`src/rtl/uart_responder.sv`:
```
// uart_responder: responder end of the core's UART request interface.
// Word-level write requests are split into bytes pushed to a TX byte FIFO
// that drains to the tx PHY. Word-level read requests are assembled from
// bytes popped from an RX byte FIFO that is filled by the rx PHY.
module uart_responder #(
   parameter int FIFO_AW = 4
) (
   input  logic        clk,
   input  logic        rstn,
   input  logic        uart_order,
   input  logic        uart_write_flag,
   input  logic [1:0]  uart_size,
   input  logic [31:0] uart_o_data,
   output logic [31:0] uart_i_data,
   output logic        uart_accepted,
   output logic        uart_accessed,
   output logic [7:0]  tx_data,
   output logic        tx_valid,
   input  logic        tx_ready,
   input  logic [7:0]  rx_data,
   input  logic        rx_valid,
   output logic        rx_overrun
);

   localparam int DEPTH = 1 << FIFO_AW;
   localparam logic [FIFO_AW:0] PTR_ONE = {{FIFO_AW{1'b0}}, 1'b1};

   localparam logic [1:0] ST_IDLE  = 2'd0;
   localparam logic [1:0] ST_WRITE = 2'd1;
   localparam logic [1:0] ST_READ  = 2'd2;
   localparam logic [1:0] ST_DONE  = 2'd3;

   // ---------------------------------------------------------------
   // Request state
   // ---------------------------------------------------------------
   logic [1:0]  state;
   logic [1:0]  req_size;
   logic [31:0] wr_data;
   logic [1:0]  idx;
   logic [31:0] rd_buf;
   logic [31:0] rd_buf_next;
   logic [7:0]  wr_byte;
   logic        last_beat;

   // ---------------------------------------------------------------
   // TX FIFO
   // ---------------------------------------------------------------
   logic [7:0]       tx_mem [DEPTH];
   logic [FIFO_AW:0] tx_wr_ptr;
   logic [FIFO_AW:0] tx_rd_ptr;
   logic             tx_empty;
   logic             tx_full;
   logic             tx_push;
   logic             tx_pop;

   // ---------------------------------------------------------------
   // RX FIFO
   // ---------------------------------------------------------------
   logic [7:0]       rx_mem [DEPTH];
   logic [FIFO_AW:0] rx_wr_ptr;
   logic [FIFO_AW:0] rx_rd_ptr;
   logic             rx_empty;
   logic             rx_full;
   logic             rx_push;
   logic             rx_pop;
   logic [7:0]       rx_head;

   // FIFO status flags and handshake qualifiers; full/empty are taken from
   // the pointers before this cycle's updates, so a full FIFO is never
   // refilled by a same-cycle pop.
   always_comb begin
      tx_empty = (tx_wr_ptr == tx_rd_ptr);
      tx_full  = (tx_wr_ptr[FIFO_AW] != tx_rd_ptr[FIFO_AW]) &&
                 (tx_wr_ptr[FIFO_AW-1:0] == tx_rd_ptr[FIFO_AW-1:0]);
      rx_empty = (rx_wr_ptr == rx_rd_ptr);
      rx_full  = (rx_wr_ptr[FIFO_AW] != rx_rd_ptr[FIFO_AW]) &&
                 (rx_wr_ptr[FIFO_AW-1:0] == rx_rd_ptr[FIFO_AW-1:0]);
      tx_push  = (state == ST_WRITE) && !tx_full;
      tx_pop   = !tx_empty && tx_ready;
      rx_push  = rx_valid && !rx_full;
      rx_pop   = (state == ST_READ) && !rx_empty;
      rx_head  = rx_mem[rx_rd_ptr[FIFO_AW-1:0]];
      last_beat = (idx == req_size);
   end

   // Byte lane selection for writes and byte insertion for reads.
   always_comb begin
      wr_byte     = '0;
      rd_buf_next = rd_buf;
      case (idx)
         2'd0: begin
            wr_byte           = wr_data[7:0];
            rd_buf_next[7:0]  = rx_head;
         end
         2'd1: begin
            wr_byte           = wr_data[15:8];
            rd_buf_next[15:8] = rx_head;
         end
         2'd2: begin
            wr_byte            = wr_data[23:16];
            rd_buf_next[23:16] = rx_head;
         end
         default: begin
            wr_byte            = wr_data[31:24];
            rd_buf_next[31:24] = rx_head;
         end
      endcase
   end

   // TX PHY interface: head byte is forced to zero while the FIFO is empty
   // so tx_data reads 0 out of reset without clearing the storage array.
   always_comb begin
      tx_valid = !tx_empty;
      tx_data  = tx_empty ? '0 : tx_mem[tx_rd_ptr[FIFO_AW-1:0]];
   end

   // TX FIFO storage write.
   always_ff @(posedge clk) begin
      if (tx_push) begin
         tx_mem[tx_wr_ptr[FIFO_AW-1:0]] <= wr_byte;
      end
   end

   // TX FIFO pointers.
   always_ff @(posedge clk) begin
      if (!rstn) begin
         tx_wr_ptr <= '0;
         tx_rd_ptr <= '0;
      end else begin
         if (tx_push) begin
            tx_wr_ptr <= tx_wr_ptr + PTR_ONE;
         end
         if (tx_pop) begin
            tx_rd_ptr <= tx_rd_ptr + PTR_ONE;
         end
      end
   end

   // RX FIFO storage write.
   always_ff @(posedge clk) begin
      if (rx_push) begin
         rx_mem[rx_wr_ptr[FIFO_AW-1:0]] <= rx_data;
      end
   end

   // RX FIFO pointers and sticky overrun on a dropped byte.
   always_ff @(posedge clk) begin
      if (!rstn) begin
         rx_wr_ptr  <= '0;
         rx_rd_ptr  <= '0;
         rx_overrun <= 1'b0;
      end else begin
         if (rx_push) begin
            rx_wr_ptr <= rx_wr_ptr + PTR_ONE;
         end
         if (rx_pop) begin
            rx_rd_ptr <= rx_rd_ptr + PTR_ONE;
         end
         if (rx_valid && rx_full) begin
            rx_overrun <= 1'b1;
         end
      end
   end

   // Request sequencer: latch in IDLE, move one byte per cycle in
   // WRITE/READ, pulse completion from DONE. The read result is assembled
   // in rd_buf and only copied to uart_i_data on the final byte, so the
   // previous result stays visible for the whole of a new read.
   always_ff @(posedge clk) begin
      if (!rstn) begin
         state         <= ST_IDLE;
         req_size      <= '0;
         wr_data       <= '0;
         idx           <= '0;
         rd_buf        <= '0;
         uart_i_data   <= '0;
         uart_accepted <= 1'b0;
         uart_accessed <= 1'b0;
      end else begin
         uart_accepted <= 1'b0;
         uart_accessed <= 1'b0;
         case (state)
            ST_IDLE: begin
               if (uart_order) begin
                  req_size      <= uart_size;
                  wr_data       <= uart_o_data;
                  idx           <= '0;
                  rd_buf        <= '0;
                  uart_accepted <= 1'b1;
                  state         <= uart_write_flag ? ST_WRITE : ST_READ;
               end
            end
            ST_WRITE: begin
               if (tx_push) begin
                  idx <= idx + 2'd1;
                  if (last_beat) begin
                     uart_accessed <= 1'b1;
                     state         <= ST_DONE;
                  end
               end
            end
            ST_READ: begin
               if (rx_pop) begin
                  idx    <= idx + 2'd1;
                  rd_buf <= rd_buf_next;
                  if (last_beat) begin
                     uart_i_data   <= rd_buf_next;
                     uart_accessed <= 1'b1;
                     state         <= ST_DONE;
                  end
               end
            end
            default: begin
               state <= ST_IDLE;
            end
         endcase
      end
   end

endmodule
```
`config.mk`:
```
export PLATFORM = asap7
export DESIGN_NAME = uart_responder
export DESIGN_NICKNAME = d
export VERILOG_FILES = /design/src/rtl/uart_responder.sv
export SDC_FILE = /design/constraint.sdc
export NUM_CORES = 1
export LEC_CHECK = 0
export BUFFER_PORTS_ARGS = -buffer_cell BUFx2_ASAP7_75t_R
export CORE_MARGIN = 1
export CORE_UTILIZATION = 68
export CORNER = BC
export CTS_BUF_LIST = BUFx4_ASAP7_75t_R BUFx8_ASAP7_75t_R
export DETAILED_ROUTE_END_ITERATION = 6
export PLACE_DENSITY_LB_ADDON = 0.12
export SLEW_MARGIN = 10
export SYNTH_ARGS = -nofsm -noshare
export SYNTH_HDL_FRONTEND = slang
export SYNTH_SLANG_ARGS = --single-unit
```
`constraint.sdc`:
```
# times in ps, capacitances in fF
create_clock -name clk -period 490 [get_ports clk]
set_clock_uncertainty 15 [all_clocks]
set_input_delay 98 -clock clk [delete_from_list [all_inputs] [get_ports clk]]
set_output_delay 98 -clock clk [all_outputs]
set_load 0.5 [all_outputs]
```
==> metrics.txt, run 1 <==
CTS max path bufs 3; post-synthesis simple-gate area fraction 0.229; Max IR drop VDD just under 3000 uV; post-synth top area cell DFFHQNx1; post-synth cell types 35; Data arrival, critical path around 340 ps; filler instances ~2000; final wirelength between 5 and 6 mm; HP Class reg -> reg; DR WL/cell approximately 2.3 um; crit path launch type register; CTS tree built; Req. time, crit path 377 ps; post-synthesis compound-gate area fraction 0.237; drc violations 0; first-pass GRT wire length 7.95 mm; Worst Tran Pin Value ~200 ps; Vias per Instance about 8; Area contributors post-synth DFFHQNx1 (42%), NAND2x1 (9.7%), OA211x2 (7.9%); Synth Flop Type DFFHQNx1; Core Box Area about 400 sq um; Crit path top cell by count OA211x2; register area share after synthesis 0.424; GRT overflow 0; Final Hold Viols 0; Final HPWL DP roughly 3.4 mm; clock-pin slew on the worst setup and hold paths approximately 12 ps; most frequent cells in the layout DFFHQNx1 (385), NAND2x1 (296), INVx1 (245); post-route setup TNS 0 ps; outcome completed; Critical Path Fanout Max 80; worst reg2reg startpoint rx_wr_ptr[2]$_SDFFE_PN0P_; CP max-delay cell OA211x2; fmax between 2000 and 2500 MHz; critical path capture point type output port; headroom to the max-slew limit 0.374; Post CTS Setup Buffer Count 0; worst min-delay path startpoint rx_mem[12][3]$_DFFE_PP_; top-area cell type share of the netlist area 0.424; xor/xnor share of the synthesized area 0.0193; syn_nets between 2000 and 2500; yosys warns 1; Max stage delay on crit path roughly 63 ps; adder-cell share of the synthesized area 0; die height between 20 and 25 um; Tmin final around 460 ps; most common cell after layout, fill and taps aside DFFHQNx1; row cnt between 70 and 80; post-CTS sizing 0; Area Growth Syn to Fin 3.38%; share of cells above drive strength 1 0.291; Mapped Avg Cell Area between 0.1 and 0.15 sq um; via count between 15000 and 20000; Syn Inst Count approximately 2100; clock root buffer BUFx4; number of diodes 0; total number of H-tree levels 2; worst path buffer plus inverter count 2; Final period util 0.935; Synth async-reset ratio 0; 1st-pass router iterations 4; Routed Antenna Nets 0; largest net degree at the start of global routing 91; Max Slew Vio Count 0; Hold WS ~22 ps; Hold Buf Count CTS 0; Worst-Skew Late Latency around 78 ps; RSZ-0062 raised after global routing no; clock sink count ~400; synthesis-stage register bit count ~400; PD cells about 11000 nW/um^2; routability cong. 0.577; CTS Buf Count 44; GRT Total Usage 0.126; die area about 480 sq um; die width around 22 um; Final #Nets between 2000 and 2500; kind of critical path reg -> out; Pleak 186 nW; largest family of logic cells by synthesized area compound AO/OA/AOI/OAI gates; max-cap violations 0; Port Buffers between 90 and 100; Setup Viol. Count Final 0; worst-path cell chain BUFx3 > OA211x2 > OR3x1 > OA211x2 > OA21x2 > BUFx2; First DRT Iteration DRCs about 420; CP delay by family, top compound AO/OA/AOI/OAI gates; initial core utilization 0.687; I/O pins 92; Post-Syn Area around 270 sq um; vias in the first global route roughly 16000; register-to-register setup slack 156 ps
==> power breakdown <==
group	total, W	switching [W]	internal (W)	leakage (nW)
Combinational	0.000561	0.000277	0.000284	119
Sequential	0.00146	0.0000840	0.00138	57.4
Clock	0.000963	0.000415	0.000548	9.14
Total	0.00299	0.000777	0.00221	186
==> final cells by class <==
class,count,area [sq um],share of cell area
multi-input cells,1291,130,0.469
flip-flops and latches,389,113,0.410
inverters,245,10.7,0.0387
clock buffers,67,10.6,0.0381
repair buffers,102,7.65,0.0277
well taps,146,4.26,0.0154
clock inverters,4,0.262,0.000948
==> path summary, 6_finish.rpt <==
kind                                                     end  depth (start not counted)
worst max-delay path                              tx_data[5]                          6
worst min-delay path                 rx_mem[12][3]$_DFFE_PP_                          1
worst max register to register  uart_i_data[17]$_SDFFE_PN0P_                          5
worst min register to register       rx_mem[12][3]$_DFFE_PP_                          1
==> worst register-to-register path, stage by stage (launching register included) <==
cell	delay [ps]
DFFHQNx1	71
XOR2x2	39
OR5x1	24
AND4x1	91
AND4x1	56
AO221x1	28
==> cell families after synthesis <==
logic type,count (synthesis)
AOI/OAI and AO/OA,580
and+or+nand+nor,679
xor gates and xnor gates,32
buffers and inverters,414
DFF,389
==> state kept, by name (all words and copies together), names as in the netlist, named ones only <==
register / count
rx_mem: 128
tx_mem: 128
rd_buf: 32
uart_i_data: 32
wr_data: 32
rx_rd_ptr: 5
rx_wr_ptr: 5
tx_rd_ptr: 5
tx_wr_ptr: 5
idx: 2
req_size: 2
state: 2
rx_overrun: 1
uart_accepted: 1
uart_accessed: 1
==> Yosys cell counts, types with 27 or more instances <==
cell type,count
DFFHQNx1,389
NAND2x1,296
INVx1,245
OA211x2,181
OA21x2,126
AO21x1,125
BUFx2,125
NOR2x1,114
AND3x1,100
AND2x2,72
AOI21x1,56
AO221x1,33
AO32x1,33
OR3x1,33
BUFx3,27
==> per-stage QoR <==
stage / setup slack, ps / util / cell area, sq um / instances / power (W)
after global placement: 126 / 0.683 / 266 / 2173 / 0.00205
after CTS: 41.5 / 0.711 / 277 / 2244 / 0.00299
after detailed placement: 124 / 0.683 / 266 / 2173 / 0.00206
after floorplan: 199 / - / 268 / 2094 / 0.00199
after global routing: 24.8 / 0.711 / 277 / 2244 / 0.00306
final: 32.0 / 0.711 / 277 / 2244 / 0.00299
==> routing by layer <==
layer | wire length [um] | global-route usage | up-vias
M1 | - | - | 7029
M2 | 1910 | 0.306 | 9692
M3 | 2460 | 0.254 | 1101
M4 | 540 | 0.0241 | 151
M5 | 148 | 0.0274 | 2
M6 | 1 | 0 | 0
M7 | 0 | 0 | -
Note: power is estimated with default switching activity, not from simulation.
==> inputs of run 2 (changes only) <==
--- a/config.mk
+++ b/config.mk
@@ -7,9 +7,9 @@
 export LEC_CHECK = 0
 export BUFFER_PORTS_ARGS = -buffer_cell BUFx2_ASAP7_75t_R
 export CORE_MARGIN = 1
-export CORE_UTILIZATION = 68
+export CORE_UTILIZATION = 66
 export CORNER = BC
-export CTS_BUF_LIST = BUFx4_ASAP7_75t_R BUFx8_ASAP7_75t_R
+export CTS_BUF_LIST = BUFx16f_ASAP7_75t_R
 export DETAILED_ROUTE_END_ITERATION = 6
 export PLACE_DENSITY_LB_ADDON = 0.12
 export SLEW_MARGIN = 10
==> run 2 against run 1 <==
Against the previous run: count of clock-buffer cells in the layout decreased by 43; sequential cell count did not move; maximum frequency shrank 5.9%; power fell by 2.2%; largest power group unchanged; first-iteration DRC count increased by 34%; worst setup slack got worse by 29 ps.
==> metrics.txt, run 2 (synthesized netlist as in run 1, its figures left out) <==
Req. time, crit path 377 ps (about the same); I/O pins 92 (unchanged); share of cells above drive strength 1 0.277 (was 0.291); Max Slew Vio Count 0 (unchanged); CP max-delay cell INVx1 (was OA211x2); Pleak 186 nW (about the same); number of diodes 0 (unchanged); post-CTS sizing 0 (unchanged); Crit path top cell by count OA211x2 (unchanged); kind of critical path reg -> out (unchanged); register-to-register setup slack 151 ps (was 156 ps); post-route setup TNS 0 ps (unchanged); clock-pin slew on the worst setup and hold paths 14 ps (was 12 ps); routability cong. 0.580 (was 0.577); total number of H-tree levels 1 (was 2); via count 18000 (about the same); Port Buffers 91 (unchanged); Max stage delay on crit path 64 ps (was 63 ps); Worst-Skew Late Latency 62 ps (was 78 ps); 1st-pass router iterations 4 (unchanged); Critical Path Fanout Max 81 (was 80); filler instances 2108 (was 1954); Hold Buf Count CTS 0 (unchanged); Core Box Area 401 sq um (was 390 sq um); final wirelength 5.22 mm (was 5.06 mm); die height 22.1 um (was 21.8 um); worst hold path cell count 1 (unchanged); Setup Viol. Count Final 0 (unchanged); Area Growth Syn to Fin 2.67% (was 3.38%); Final period util 0.993 (was 0.935); drc violations 0 (unchanged); worst reg2reg startpoint rx_wr_ptr[2]$_SDFFE_PN0P_ (unchanged); initial core utilization 0.667 (was 0.687); R2R cell count 5 (unchanged); die width 22.1 um (was 21.8 um); FF-to-FF End uart_i_data[22]$_SDFFE_PN0P_ (was uart_i_data[17]$_SDFFE_PN0P_); clock sink count 389 (unchanged); final core utilization 0.685 (was 0.711); crit path launch type register (unchanged); vias in the first global route 15900 (was 15800); placed cells 2174 (was 2173); worst-path cell chain BUFx6f > INVx1 > OA211x2 > OR3x1 > OA211x2 > OA21x2 > BUFx2 (was BUFx3 > OA211x2 > OR3x1 > OA211x2 > OA21x2 > BUFx2); headroom to the max-slew limit 0.342 (was 0.374); die area 490 sq um (was 477 sq um); most common cell after layout, fill and taps aside DFFHQNx1 (unchanged); Endpoint, Worst Hold tx_mem[7][2]$_DFFE_PP_ (was rx_mem[12][3]$_DFFE_PP_); Final #Nets 2097 (was 2121); Tot Pwr 0.00292 W (was 0.00299 W); GRT overflow 0 (unchanged); largest net degree at the start of global routing 83 (was 91); HP Class reg -> reg (unchanged); most frequent cells in the layout DFFHQNx1 (385), NAND2x1 (296), INVx1 (248) (was DFFHQNx1 (385), NAND2x1 (296), INVx1 (245)); CTS max path bufs 3 (unchanged); outcome completed (unchanged); CTS Buf Count 21 (was 44); fmax 2060 MHz (was 2180 MHz); max-cap violations 0 (unchanged); RSZ-0062 raised after global routing no (unchanged); Max IR drop VDD 4930 uV (was 2930 uV); PD cells 10600 nW/um^2 (was 10800 nW/um^2); Tmin final 487 ps (was 458 ps); worst min-delay path startpoint tx_mem[7][2]$_DFFE_PP_ (was rx_mem[12][3]$_DFFE_PP_); CTS tree built (unchanged); GRT Total Usage 0.126 (about the same); Data arrival, critical path 374 ps (was 345 ps); first-pass GRT wire length 8.10 mm (was 7.95 mm); Final HPWL DP 3.55 mm (was 3.38 mm); Vias per Instance 8.15 (was 8.01); fin cells 2210 (was 2244); critical path capture point type output port (unchanged); DR WL/cell 2.36 um (was 2.25 um); Post CTS Setup Buffer Count 0 (unchanged); Final Hold Viols 0 (unchanged); Routed Antenna Nets 0 (unchanged); row cnt 74 (was 73); First DRT Iteration DRCs 567 (was 424); clock root buffer BUFx16f (was BUFx4); Worst Tran Pin Value 210 ps (was 200 ps)
run 2: cell count changes in the layout (fill, tap and decap cells not counted):
cell,before,now
BUFx6f,1,4
INVx8,0,1
INVx4,1,0
BUFx8,51,0
INVx3,0,1
CKINVDCx12,0,1
BUFx16f,0,24
INVx1,245,248
INVx2,3,6
BUFx3,10,6
BUFx4,16,0
run 2: through the flow:
stage / hold WS [ps] / worst slack [ps] / instance area (sq um)
finish: 21.2 / 3.40 / 275
global route: 21.8 / 16.4 / 275
CTS: 21.5 / 46.8 / 275
detailed placement: 21.3 / 111 / 266
global placement: 21.1 / 116 / 266
floorplan: 20.2 / 199 / 268
run 2: how the worst max path moves through the flow:
stage                       endpoint  depth (start not counted)  slack, ps
after floorplan           tx_data[5]                          7        199
after CTS                 tx_data[6]                          7         47
after global routing      tx_data[4]                          7         16
after detailed placement  tx_data[6]                          7        111
final                     tx_data[6]                          7          3
after global placement    tx_data[0]                          7        116
run 2: layout make-up:
cell class / instances / area (sq um) / area share
multi-input cells: 1291 / 130 / 0.472
clock inverters: 12 / 1.08 / 0.00392
well taps: 148 / 4.32 / 0.0157
flip-flops and latches: 389 / 113 / 0.413
inverters: 245 / 10.7 / 0.0390
clock buffers: 24 / 7.70 / 0.0280
repair buffers: 101 / 7.74 / 0.0282
run 2: critical path, delay by kind of cell (launching register included):
| kind | cells | cell delay, ps |
|---|---|---|
| AO/OA/AOI/OAI | 3 | 94 |
| flip-flops | 1 | 42 |
| buffers and inverters | 3 | 103 |
| AND/OR/NAND/NOR | 1 | 21 |
run 2: metal layers:
layer  GRT usage  wire, um
M5        0.0197       134
M7             0         0
M6             0         0
M3         0.265      2640
M4        0.0200       450
M2         0.306      1990
run 2: report_power, final:
part	internal (W)	leakage [nW]	switching, W
clock network	0.000459	8.45	0.000433
registers	0.00138	57.4	0.0000933
logic	0.000286	120	0.000274
